`config.mk`:
```
export PLATFORM = ihp-sg13g2
export DESIGN_NAME = bcd3_seg_scanner
export DESIGN_NICKNAME = d
export VERILOG_FILES = /design/src/rtl/bcd3_seg_scanner.sv
export SDC_FILE = /design/constraint.sdc
export NUM_CORES = 1
export LEC_CHECK = 0
export BUFFER_PORTS_ARGS = -buffer_cell sg13g2_buf_2
export CAP_MARGIN = 20
export CORE_MARGIN = 25
export CORE_UTILIZATION = 40
export DETAILED_ROUTE_END_ITERATION = 10
export GPL_TIMING_DRIVEN = 0
export HOLD_SLACK_MARGIN = 0.05
export PLACE_DENSITY_LB_ADDON = 0.3
export SETUP_SLACK_MARGIN = 0.1
export SLEW_MARGIN = 20
export SYNTH_ARGS = -nofsm -noshare
export SYNTH_HDL_FRONTEND = slang
export SYNTH_SLANG_ARGS = --single-unit
```
`constraint.sdc`:
```
create_clock -name clk -period 2 [get_ports clk]
set_input_delay 0.5 -clock clk [delete_from_list [all_inputs] [get_ports clk]]
set_output_delay 0.5 -clock clk [all_outputs]
set_load 0.02 [all_outputs]
```
`src/rtl/bcd3_seg_scanner.sv`:
```
// ============================================================================
// Module   : bcd3_seg_scanner
// Purpose  : Time-multiplexed 3-digit seven-segment driver with per-frame
//            snapshot, leading-zero blanking and dash for non-BCD codes.
// Revision : 1.0 - initial release
// ============================================================================
`default_nettype none

module bcd3_seg_scanner #(
   parameter int unsigned REFRESH_DIV    = 50000,
   parameter bit          SEG_ACTIVE_LOW = 1'b1,
   parameter bit          AN_ACTIVE_LOW  = 1'b1,
   parameter bit          BLANK_LZ       = 1'b1
) (
   input  logic       clk,
   input  logic       reset,
   input  logic [3:0] d1,
   input  logic [3:0] d10,
   input  logic [3:0] d100,
   output logic [6:0] seg,
   output logic [2:0] an,
   output logic       frame
);

   localparam int unsigned c_PW      = (REFRESH_DIV > 1) ? $clog2(REFRESH_DIV) : 1;
   localparam logic [c_PW-1:0] c_TC  = c_PW'(REFRESH_DIV - 1);
   localparam logic [6:0] c_SEG_OFF  = SEG_ACTIVE_LOW ? 7'h7F : 7'h00;
   localparam logic [2:0] c_AN_OFF   = AN_ACTIVE_LOW  ? 3'b111 : 3'b000;

   typedef enum logic [1:0] {
      DIG0 = 2'd0,
      DIG1 = 2'd1,
      DIG2 = 2'd2
   } state_t;

   state_t            state_q, state_d;
   logic [c_PW-1:0]   presc_q, presc_d;
   logic [11:0]       snap_q, snap_d;
   logic              load_pending_q, load_pending_d;
   logic [6:0]        seg_q, seg_d;
   logic [2:0]        an_q, an_d;
   logic              frame_q, frame_d;

   logic [3:0]        w_digit;
   logic              w_blank;
   logic [2:0]        w_onehot;
   logic [6:0]        w_pat;

   function automatic logic [6:0] decode(input logic [3:0] v);
      case (v)
         4'd0:    decode = 7'h3F;
         4'd1:    decode = 7'h06;
         4'd2:    decode = 7'h5B;
         4'd3:    decode = 7'h4F;
         4'd4:    decode = 7'h66;
         4'd5:    decode = 7'h6D;
         4'd6:    decode = 7'h7D;
         4'd7:    decode = 7'h07;
         4'd8:    decode = 7'h7F;
         4'd9:    decode = 7'h6F;
         default: decode = 7'h40;
      endcase
   endfunction

   always_comb begin
      state_d        = state_q;
      presc_d        = presc_q;
      snap_d         = snap_q;
      load_pending_d = load_pending_q;
      frame_d        = 1'b0;
      if (load_pending_q) begin
         snap_d         = {d100, d10, d1};
         load_pending_d = 1'b0;
         state_d        = DIG0;
         presc_d        = '0;
         frame_d        = 1'b1;
      end else if (presc_q == c_TC) begin
         presc_d = '0;
         case (state_q)
            DIG0:    state_d = DIG1;
            DIG1:    state_d = DIG2;
            default: begin
               state_d = DIG0;
               snap_d  = {d100, d10, d1};
               frame_d = 1'b1;
            end
         endcase
      end else begin
         presc_d = presc_q + 1'b1;
      end
   end

   // Outputs are derived from the next state/snapshot so they register in step
   // with the slot change and no dead cycle appears between digits.
   always_comb begin
      w_digit  = snap_d[3:0];
      w_blank  = 1'b0;
      w_onehot = 3'b001;
      case (state_d)
         DIG1: begin
            w_digit  = snap_d[7:4];
            w_blank  = BLANK_LZ && (snap_d[11:8] == 4'd0) && (snap_d[7:4] == 4'd0);
            w_onehot = 3'b010;
         end
         DIG2: begin
            w_digit  = snap_d[11:8];
            w_blank  = BLANK_LZ && (snap_d[11:8] == 4'd0);
            w_onehot = 3'b100;
         end
         default: ;
      endcase
      w_pat = w_blank ? 7'h00 : decode(w_digit);
      seg_d = SEG_ACTIVE_LOW ? ~w_pat : w_pat;
      an_d  = AN_ACTIVE_LOW ? ~(w_blank ? 3'b000 : w_onehot)
                            :  (w_blank ? 3'b000 : w_onehot);
   end

   always_ff @(posedge clk) begin
      if (reset) begin
         state_q        <= DIG0;
         presc_q        <= '0;
         snap_q         <= '0;
         load_pending_q <= 1'b1;
         seg_q          <= c_SEG_OFF;
         an_q           <= c_AN_OFF;
         frame_q        <= 1'b0;
      end else begin
         state_q        <= state_d;
         presc_q        <= presc_d;
         snap_q         <= snap_d;
         load_pending_q <= load_pending_d;
         seg_q          <= seg_d;
         an_q           <= an_d;
         frame_q        <= frame_d;
      end
   end

   assign seg   = seg_q;
   assign an    = an_q;
   assign frame = frame_q;

endmodule

`default_nettype wire

```
==> impl_metrics.toml, run 1 <==
[synth]
syn_area_per_cell_um2 = 15.8
yosysWarnings = 1
ys_seq_area_share_pct = 48.7
synth-seq-cells = 42
yosysTopAreaCell = "dfrbpq_1"
ys_top_cells_by_area = "dfrbpq_1, nand2_1, nor2_1"
synth_top_area_share_pct = 48.7
syn_area_um2 = 4220
synth_cell_types = 34
synthFlopType = "dfrbpq_1"
synth_cells = 267

[critical_path]
reg2reg_from = "presc_q[1]$_SDFF_PP0_"
ff2ff_setup_slack_ns = 0.21
path_class = "reg2reg"
cp-start-kind = "register"
path_max_fanout = 8
required_ns = 2.10
r2r_cells = 15
critPathArrivalTime_ns = 1.89
r2r-end = "seg[3]$_SDFF_PP1_"
cp-end-kind = "register"

[timing]
holdWs_ns = 0.290
fin_worst_skew_ns = 0.00273
relSlewSlack_pct = 92.0
drv_fanout = 0
fin_crit_sh_pct = 89.6
tightest_slew_ns = 0.201
slew_violations = 0
setup_viol = 0
fin_crit_ns = 1.79
fmax_ghz = 0.558
fin_tns_setup_ns = 0
rsz0062_at_grt = "true"
finalHoldViolCount = 0

[finish]
drive_gt1_share_pct = 16.2
final_cell_mix = "tiehi, nand2_1, dfrbpq_1, buf_2, buf_1"
num_antenna_cells = 0
final_common_cell = "tiehi"
area_delta_synth_final_pct = 22.0
nets = 381

[global_routing]
grt_max_degree = 9
grt_pass1_wl_um = 12100
grt_pass1_vias = 2015
grt.total_usage_pct = 4.53
antenna_found_initial = 0
overflow = 0

[power]
p_leak_nw = 323
cellPowerDensity_nw_per_um2 = 325
irDropWorstVdd_mv = 3.14
fin_total_pwr_mw = 1.67

[placement]
port_buffers = 24
hpwlAfterDp_um = 5580
gp_congestion = 0.482

[drt]
vias = 2016
routedWlPerCell_um = 19.6
ant_nets = 0
drcViolationCount = 0
viasPerCell = 5.43
wirelength_um = 7280
drt_pre_antenna_iters = 4
first_iter_violations = 95

[clocking]
clk_latency_ns = 0.22
cts-root-buf = "buf_4"
numCtsBuffers = 9
htreeDepth = 3
clk_pin_slew_ns = 0.04
clock_path_buffers = 2
cts_tree = "done"
cts_sinks = 42

[die]
start_util_pct = 42.0
fp-row-count = 26
die_y_um = 153
fp.coreArea_um2 = 10000
io-pin-count = 25
nWellTaps = 0
die-area_um2 = 23300
die_x_um = 153

[flow_run]
drv_cap = 0

[hold_path]
min_delay_path_depth = 1
min_path_type = "reg2reg"
worstHoldStart = "presc_q[0]$_SDFF_PP0_"
hold_end = "presc_q[0]$_SDFF_PP0_"

[run_status]
status = "complete, no violations"
## registers in the layout, indices dropped and copies added (netlist names)
signal and count:
state_q 2, load_pending_q 1, frame 1, snap_q 12, seg 7, presc_q 16
an 3
## Yosys cell counts, types with 4 or more instances
cell and n:
a21oi_1 22, and3_1 4, buf_2 5, inv_1 7, nand3_1 12, nand4_1 11, o21ai_1 15, nor2_1 28
xor2_1 9, a21o_1 5, nand2_1 41, nor3_1 5, nor2b_1 7, and4_1 4, dfrbpq_1 42, xnor2_1 8
buf_1 11
## critical path, cell delays in order (launching register included)
cell and delay (ns):
dfrbpq_2 0.20, and4_1 0.18, and4_1 0.18, buf_8 0.09, and2_1 0.10, buf_8 0.08
buf_16 0.06, buf_8 0.07, a21o_1 0.08, nand4_1 0.12, buf_4 0.11, buf_4 0.09
xnor2_1 0.10, buf_1 0.08, nand2_1 0.04, nand4_1 0.08
## report_power, final
part | switching, mW | internal (mW)
combinational | 0.0817 | 0.0592
clock | 0.186 | 0.174
sequential | 0.0112 | 1.16
## logic make-up after synthesis
kind of cell | count (synthesis) | share of synthesized area (%)
other | 1 | 0.172
xor gates and xnor gates | 17 | 5.84
and+or+nand+nor | 130 | 27.1
buffers and inverters | 28 | 6.36
DFF | 42 | 48.7
muxes | 1 | 0.430
AOI/OAI and AO/OA | 48 | 11.3
## worst max-delay path by stage
| stage | start | to |
|---|---|---|
| detailed placement | presc_q[1]$_SDFF_PP0_ | seg[1]$_SDFF_PP1_ |
| finish | presc_q[1]$_SDFF_PP0_ | seg[3]$_SDFF_PP1_ |
| floorplan | presc_q[1]$_SDFF_PP0_ | seg[1]$_SDFF_PP1_ |
| CTS | presc_q[0]$_SDFF_PP0_ | seg[0]$_SDFF_PP1_ |
| global placement | presc_q[1]$_SDFF_PP0_ | seg[5]$_SDFF_PP1_ |
| global route | presc_q[1]$_SDFF_PP0_ | seg[0]$_SDFF_PP1_ |
## metal layers
metal / wire length [µm] / part of all wire, % / GRT usage, %
Metal5: 37 / 0.51 / 0
Metal2: 3550 / 49 / 11.5
Metal4: 373 / 5.1 / 0
Metal3: 3320 / 46 / 7.14
## area by class of cell
type,instances,area (µm²)
buffer,20,238
clock buffer,9,131
clock inverter,6,32.7
fill,616,4900
inverter,8,45.4
multi-input combinational,196,1900
sequential,42,2060
tie,42,305
timing repair buffer,48,434
## stage by stage
step                util [%]  cells  worst slack [ns]  instance area (µm²)
finish                  51.3    371             0.209                 5150
global route            51.3    371            0.0840                 5150
CTS                     50.2    365             0.104                 5050
detailed placement      48.3    348           -0.0766                 4850
global placement        47.1    332             0.249                 4740
floorplan                  -    308             0.457                 4520
## timing repair
action                     in CTS  in global routing
hold buffers                    0                  0
setup buffers                   2                  6
resized for setup               7                 11
setup endpoints to repair      10                 14
pin swaps                       3                  7
Note: power is estimated with default switching activity, not from simulation.
==> run 2: changes to the inputs <==
CORE_ASPECT_RATIO = 0.75   (was not set)
CORE_MARGIN = 20   (was 25)
clock period = 1.5 ns   (was 2 ns; I/O delays follow)
==> impl_metrics.toml, run 2 (synthesis gave the netlist of run 1 again) <==
[run_status]
violations = "setup timing"
status = "finished with violations"

[clocking]
cts-root-buf = "buf_4"
clk_pin_slew_ns = 0.05
clock_path_buffers = 2
cts_hold_buf = 0
cts_sinks = 42
cts_tree = "done"
numCtsBuffers = 9
htreeDepth = 3
clk_latency_ns = 0.23

[critical_path]
path_cells = "and4_1 -> and4_1 -> buf_2 -> and2_1 -> buf_8 -> buf_16 -> buf_16 -> a21o_1 -> nand4_1 -> buf_4 -> buf_8 -> nor2_2 -> a21o_1 -> o21ai_1"
path_class = "reg2reg"
critPathTopFamily = "simple AND/OR/NAND/NOR gates"
required_ns = 1.61
critPathArrivalTime_ns = 1.87
cp-start-kind = "register"
path_max_fanout = 6
crit_buf_inv = 6
cp-end-kind = "register"
ff2ff_setup_slack_ns = -0.26
critPathMaxStageDelay_ns = 0.19
slowest_stage = "dfrbpq_2"

[global_routing]
grt_max_degree = 9
overflow = 0
grt_pass1_wl_um = 13100
antenna_found_initial = 0
grt.total_usage_pct = 5.64
grt_pass1_vias = 2202

[timing]
rsz0062_at_grt = "true"
tightest_slew_ns = 0.205
fin_worst_skew_ns = 0.00514
fin_crit_sh_pct = 117
drv_fanout = 0
holdWs_ns = 0.237
fin_crit_ns = 1.76
fin_tns_setup_ns = -1.91
layout_setup_ws_ns = -0.260
slew_violations = 0
fmax_ghz = 0.568
finalHoldViolCount = 0
relSlewSlack_pct = 91.8
setup_viol = 11

[power]
p_leak_nw = 293
irDropWorstVdd_mv = 8.08
cellPowerDensity_nw_per_um2 = 416

[die]
start_util_pct = 43.0
die_x_um = 159
die-area_um2 = 20500
die_y_um = 129
fp.coreArea_um2 = 9820
io-pin-count = 25
nWellTaps = 0
fp-row-count = 22

[placement]
post-place-ws_ns = -0.532
hpwlAfterDp_um = 5890
gp_congestion = 0.513
port_buffers = 24
dpl-instance-area_um2 = 4860

[drt]
routedWlPerCell_um = 20.7
drcViolationCount = 0
drt_pre_antenna_iters = 4
wl_metal4_um = 275
routed-wl-metal3_um = 3730
viasPerCell = 5.45
first_iter_violations = 88
vias = 2121
ant_nets = 0
wl_metal2_um = 4050
wirelength_um = 8060

[finish]
num_antenna_cells = 0
final_cell_mix = "tiehi, nand2_1, dfrbpq_1, buf_1, buf_2"
area_delta_synth_final_pct = 30.1
nets = 399
drive_gt1_share_pct = 20.6
largest_register_ffs = 16
finalInstanceArea_um2 = 5490
final_core_utilization_pct = 55.9
final_common_cell = "tiehi"
top_register = "presc_q"

[hold_path]
min_path_type = "in2reg"

[flow_run]
drv_cap = 0
## run 2: cell count changes in the layout (fill, tap and decap cells not counted), sizes merged
| cell | before | now |
|---|---|---|
| buf | 77 | 95 |
## run 2: repair_timing
| action | in CTS | in global routing |
|---|---|---|
| resized for setup | 43 | 9 |
| gates cloned | 0 | 0 |
| pin swaps | 14 | 14 |
| setup endpoints to repair | 37 | 40 |
| setup buffers | 22 | 4 |
| endpoints found under the hold margin | 0 | 0 |
## run 2: area by class of cell
| cell class | count | area [µm²] |
|---|---|---|
| fill | 585 | 4330 |
| sequential | 42 | 2070 |
| multi-input combinational | 196 | 1930 |
| timing repair buffer | 66 | 697 |
| tie | 42 | 305 |
| buffer | 20 | 287 |
| clock buffer | 9 | 131 |
| inverter | 8 | 45.4 |
| clock inverter | 6 | 32.7 |
## run 2: final timing paths
check                        start                endpoint  cells past startpoint
max          presc_q[0]$_SDFF_PP0_       seg[0]$_SDFF_PP1_                     14
min                          reset  load_pending_q$_DFF_P_                      1
max reg2reg  presc_q[0]$_SDFF_PP0_       seg[0]$_SDFF_PP1_                     14
min reg2reg   snap_q[3]$_SDFF_PP0_    snap_q[3]$_SDFF_PP0_                      2
## run 2: per-layer routing
metal	global-route usage [%]	part of all wire, %	up-vias
Metal2	14.1	50	924
Metal3	9.08	46	55
Metal5	0	0	-
Metal1	-	-	1142
Metal4	0.187	3.4	0
## run 2: power by group
group | total [mW] | internal, mW | switching, mW
Sequential | 1.57 | 1.55 | 0.0155
Combinational | 0.231 | 0.108 | 0.124
Clock | 0.488 | 0.232 | 0.255
## run 2: through the flow
stage | std cells | power, mW
finish | 389 | 2.28
global route | 389 | 2.37
CTS | 385 | 2.29
detailed placement | 348 | 1.77
global placement | 332 | 1.75
floorplan | 308 | 1.70
==> run 3: changes to the inputs <==
REMOVE_ABC_BUFFERS = 1   (was not set)
==> impl_metrics.toml, run 3 (synthesis gave the netlist of run 1 again) <==
[run_status]
status = "finished with violations"
violations = "setup timing"

[drt]
drt_pre_antenna_iters = 4
viasPerCell = 5.44
wirelength_um = 8450
drcViolationCount = 0
ant_nets = 0
vias = 2198
routedWlPerCell_um = 20.9
first_iter_violations = 101

[critical_path]
crit_buf_inv = 6
critPathMaxStageDelay_ns = 0.20
critPathArrivalTime_ns = 1.90
required_ns = 1.60
path_common_cell = "buf_16"
cp-start-kind = "register"
cp-end-kind = "register"
path_max_fanout = 7
path_cells = "or2_1 -> nor4_2 -> buf_2 -> and2_1 -> buf_8 -> buf_16 -> a21oi_2 -> buf_8 -> buf_16 -> buf_16 -> mux2_1 -> nor2_2 -> a21o_2 -> nand3b_1"
slowest_stage = "dfrbpq_2"
path_class = "reg2reg"
critPathTopFamily = "simple AND/OR/NAND/NOR gates"

[clocking]
cts_sinks = 42
clk_latency_ns = 0.23
cts_tree = "done"
clk_pin_slew_ns = 0.05
htreeDepth = 3
numCtsBuffers = 9
clock_path_buffers = 2
cts_hold_buf = 0
cts-root-buf = "buf_4"

[die]
die_x_um = 159
fp-row-count = 22
fp.coreArea_um2 = 9820
start_util_pct = 43.0
die-area_um2 = 20500
io-pin-count = 25
die_y_um = 129
nWellTaps = 0

[finish]
final_cell_mix = "buf_1, tiehi, buf_2, nand2_1, dfrbpq_1"
top_register = "presc_q"
largest_register_ffs = 16
final_common_cell = "buf_1"
drive_gt1_share_pct = 23.8
area_delta_synth_final_pct = 36.2
final_cells = 404
nets = 414
num_antenna_cells = 0
final_core_utilization_pct = 58.6

[global_routing]
grt_pass1_wl_um = 12800
grt_pass1_vias = 2103
grt_max_degree = 9
grt.total_usage_pct = 5.55
overflow = 0
antenna_found_initial = 0

[power]
pwr-share-comb_pct = 10.7
power.internal_mw = 1.90
cellPowerDensity_nw_per_um2 = 401
pwr-share-seq_pct = 67.8
p_leak_nw = 290
power.net_switching_mw = 0.404
irDropWorstVdd_mv = 7.44
clockPowerShare_pct = 21.4
netSwitchingFraction_pct = 17.5

[timing]
fin_worst_skew_ns = 0.00705
setup_viol = 19
relSlewSlack_pct = 91.9
drv_fanout = 0
slew_violations = 0
tightest_slew_ns = 0.203
fin_tns_setup_ns = -3.42
fmax_ghz = 0.554
fin_crit_sh_pct = 120
rsz0062_at_grt = "true"
fin_crit_ns = 1.80
finalHoldViolCount = 0
layout_setup_ws_ns = -0.304

[placement]
gp_congestion = 0.507
hpwlAfterDp_um = 5460
dp.cells = 338
port_buffers = 24

[hold_path]
min_path_type = "in2reg"

[flow_run]
drv_cap = 0
[run 3: cell types whose count changed in the layout (fill, tap and decap cells not counted), moves of 3 or more]
| cell | previous run | this run |
|---|---|---|
| buf_2 | 33 | 36 |
| buf_16 | 2 | 6 |
| buf_1 | 34 | 47 |
| a21oi_1 | 22 | 16 |
| buf_4 | 15 | 12 |
| a21oi_2 | 1 | 7 |
| nand2_2 | 2 | 7 |
| dfrbpq_2 | 5 | 9 |
| dfrbpq_1 | 37 | 33 |
| nand2_1 | 39 | 34 |
[run 3: per-stage QoR]
step                      hold slack, ns  setup WS [ns]  area [µm²]  total power, mW
after detailed placement           0.294         -0.889        4700             1.75
after floorplan                    0.267         -0.365        4300             1.68
after global routing               0.283         -0.391        5750             2.39
after global placement             0.287         -0.803        4510             1.74
after CTS                          0.283         -0.245        5370             2.29
final                              0.303         -0.304        5750             2.31
[run 3: worst register-to-register path, stage by stage (launching register included)]
cell,delay [ns]
dfrbpq_2,0.20
or2_1,0.11
nor4_2,0.20
buf_2,0.14
and2_1,0.11
buf_8,0.08
buf_16,0.07
a21oi_2,0.06
buf_8,0.09
buf_16,0.07
buf_16,0.07
mux2_1,0.13
nor2_2,0.09
a21o_2,0.14
nand3b_1,0.12
[run 3: worst paths after layout]
check,start,to,slack [ns],cells after the start
min,reset,snap_q[3]$_SDFF_PP0_,0.30,2
max reg2reg,presc_q[13]$_SDFF_PP0_,an[1]$_SDFF_PP1_,-0.30,14
max,presc_q[13]$_SDFF_PP0_,an[1]$_SDFF_PP1_,-0.30,14
min reg2reg,snap_q[2]$_SDFF_PP0_,snap_q[2]$_SDFF_PP0_,0.31,2
[run 3: repair_timing]
action,CTS,global route
pin swaps,16,25
gates resized for setup,45,39
setup buffers,33,18
endpoints found under the setup margin,41,38
[run 3: power by group through the flow]
| stage | combinational [mW] | sequential, mW | clock, mW |
|---|---|---|---|
| floorplan | 0.0843 | 1.60 | 0 |
| global placement | 0.157 | 1.58 | 0 |
| detailed placement | 0.171 | 1.58 | 0 |
| CTS | 0.206 | 1.56 | 0.520 |
| global route | 0.267 | 1.57 | 0.562 |
| finish | 0.247 | 1.57 | 0.494 |
[run 3: metal layers]
metal   GRT usage [%]  wire length [µm]
Metal5              0                 0
Metal4         0.0934               510
Metal3           8.88              3840
Metal2           14.0              4100
[run 3: final cells by class]
type / instances / area [µm²]
flip-flops and latches: 42 / 2070
multi-input cells: 196 / 1970
repair buffers: 101 / 1200
tie cells: 42 / 305
clock inverters: 6 / 32.7
clock buffers: 9 / 131
inverters: 8 / 45.4
fillers: 535 / 4070
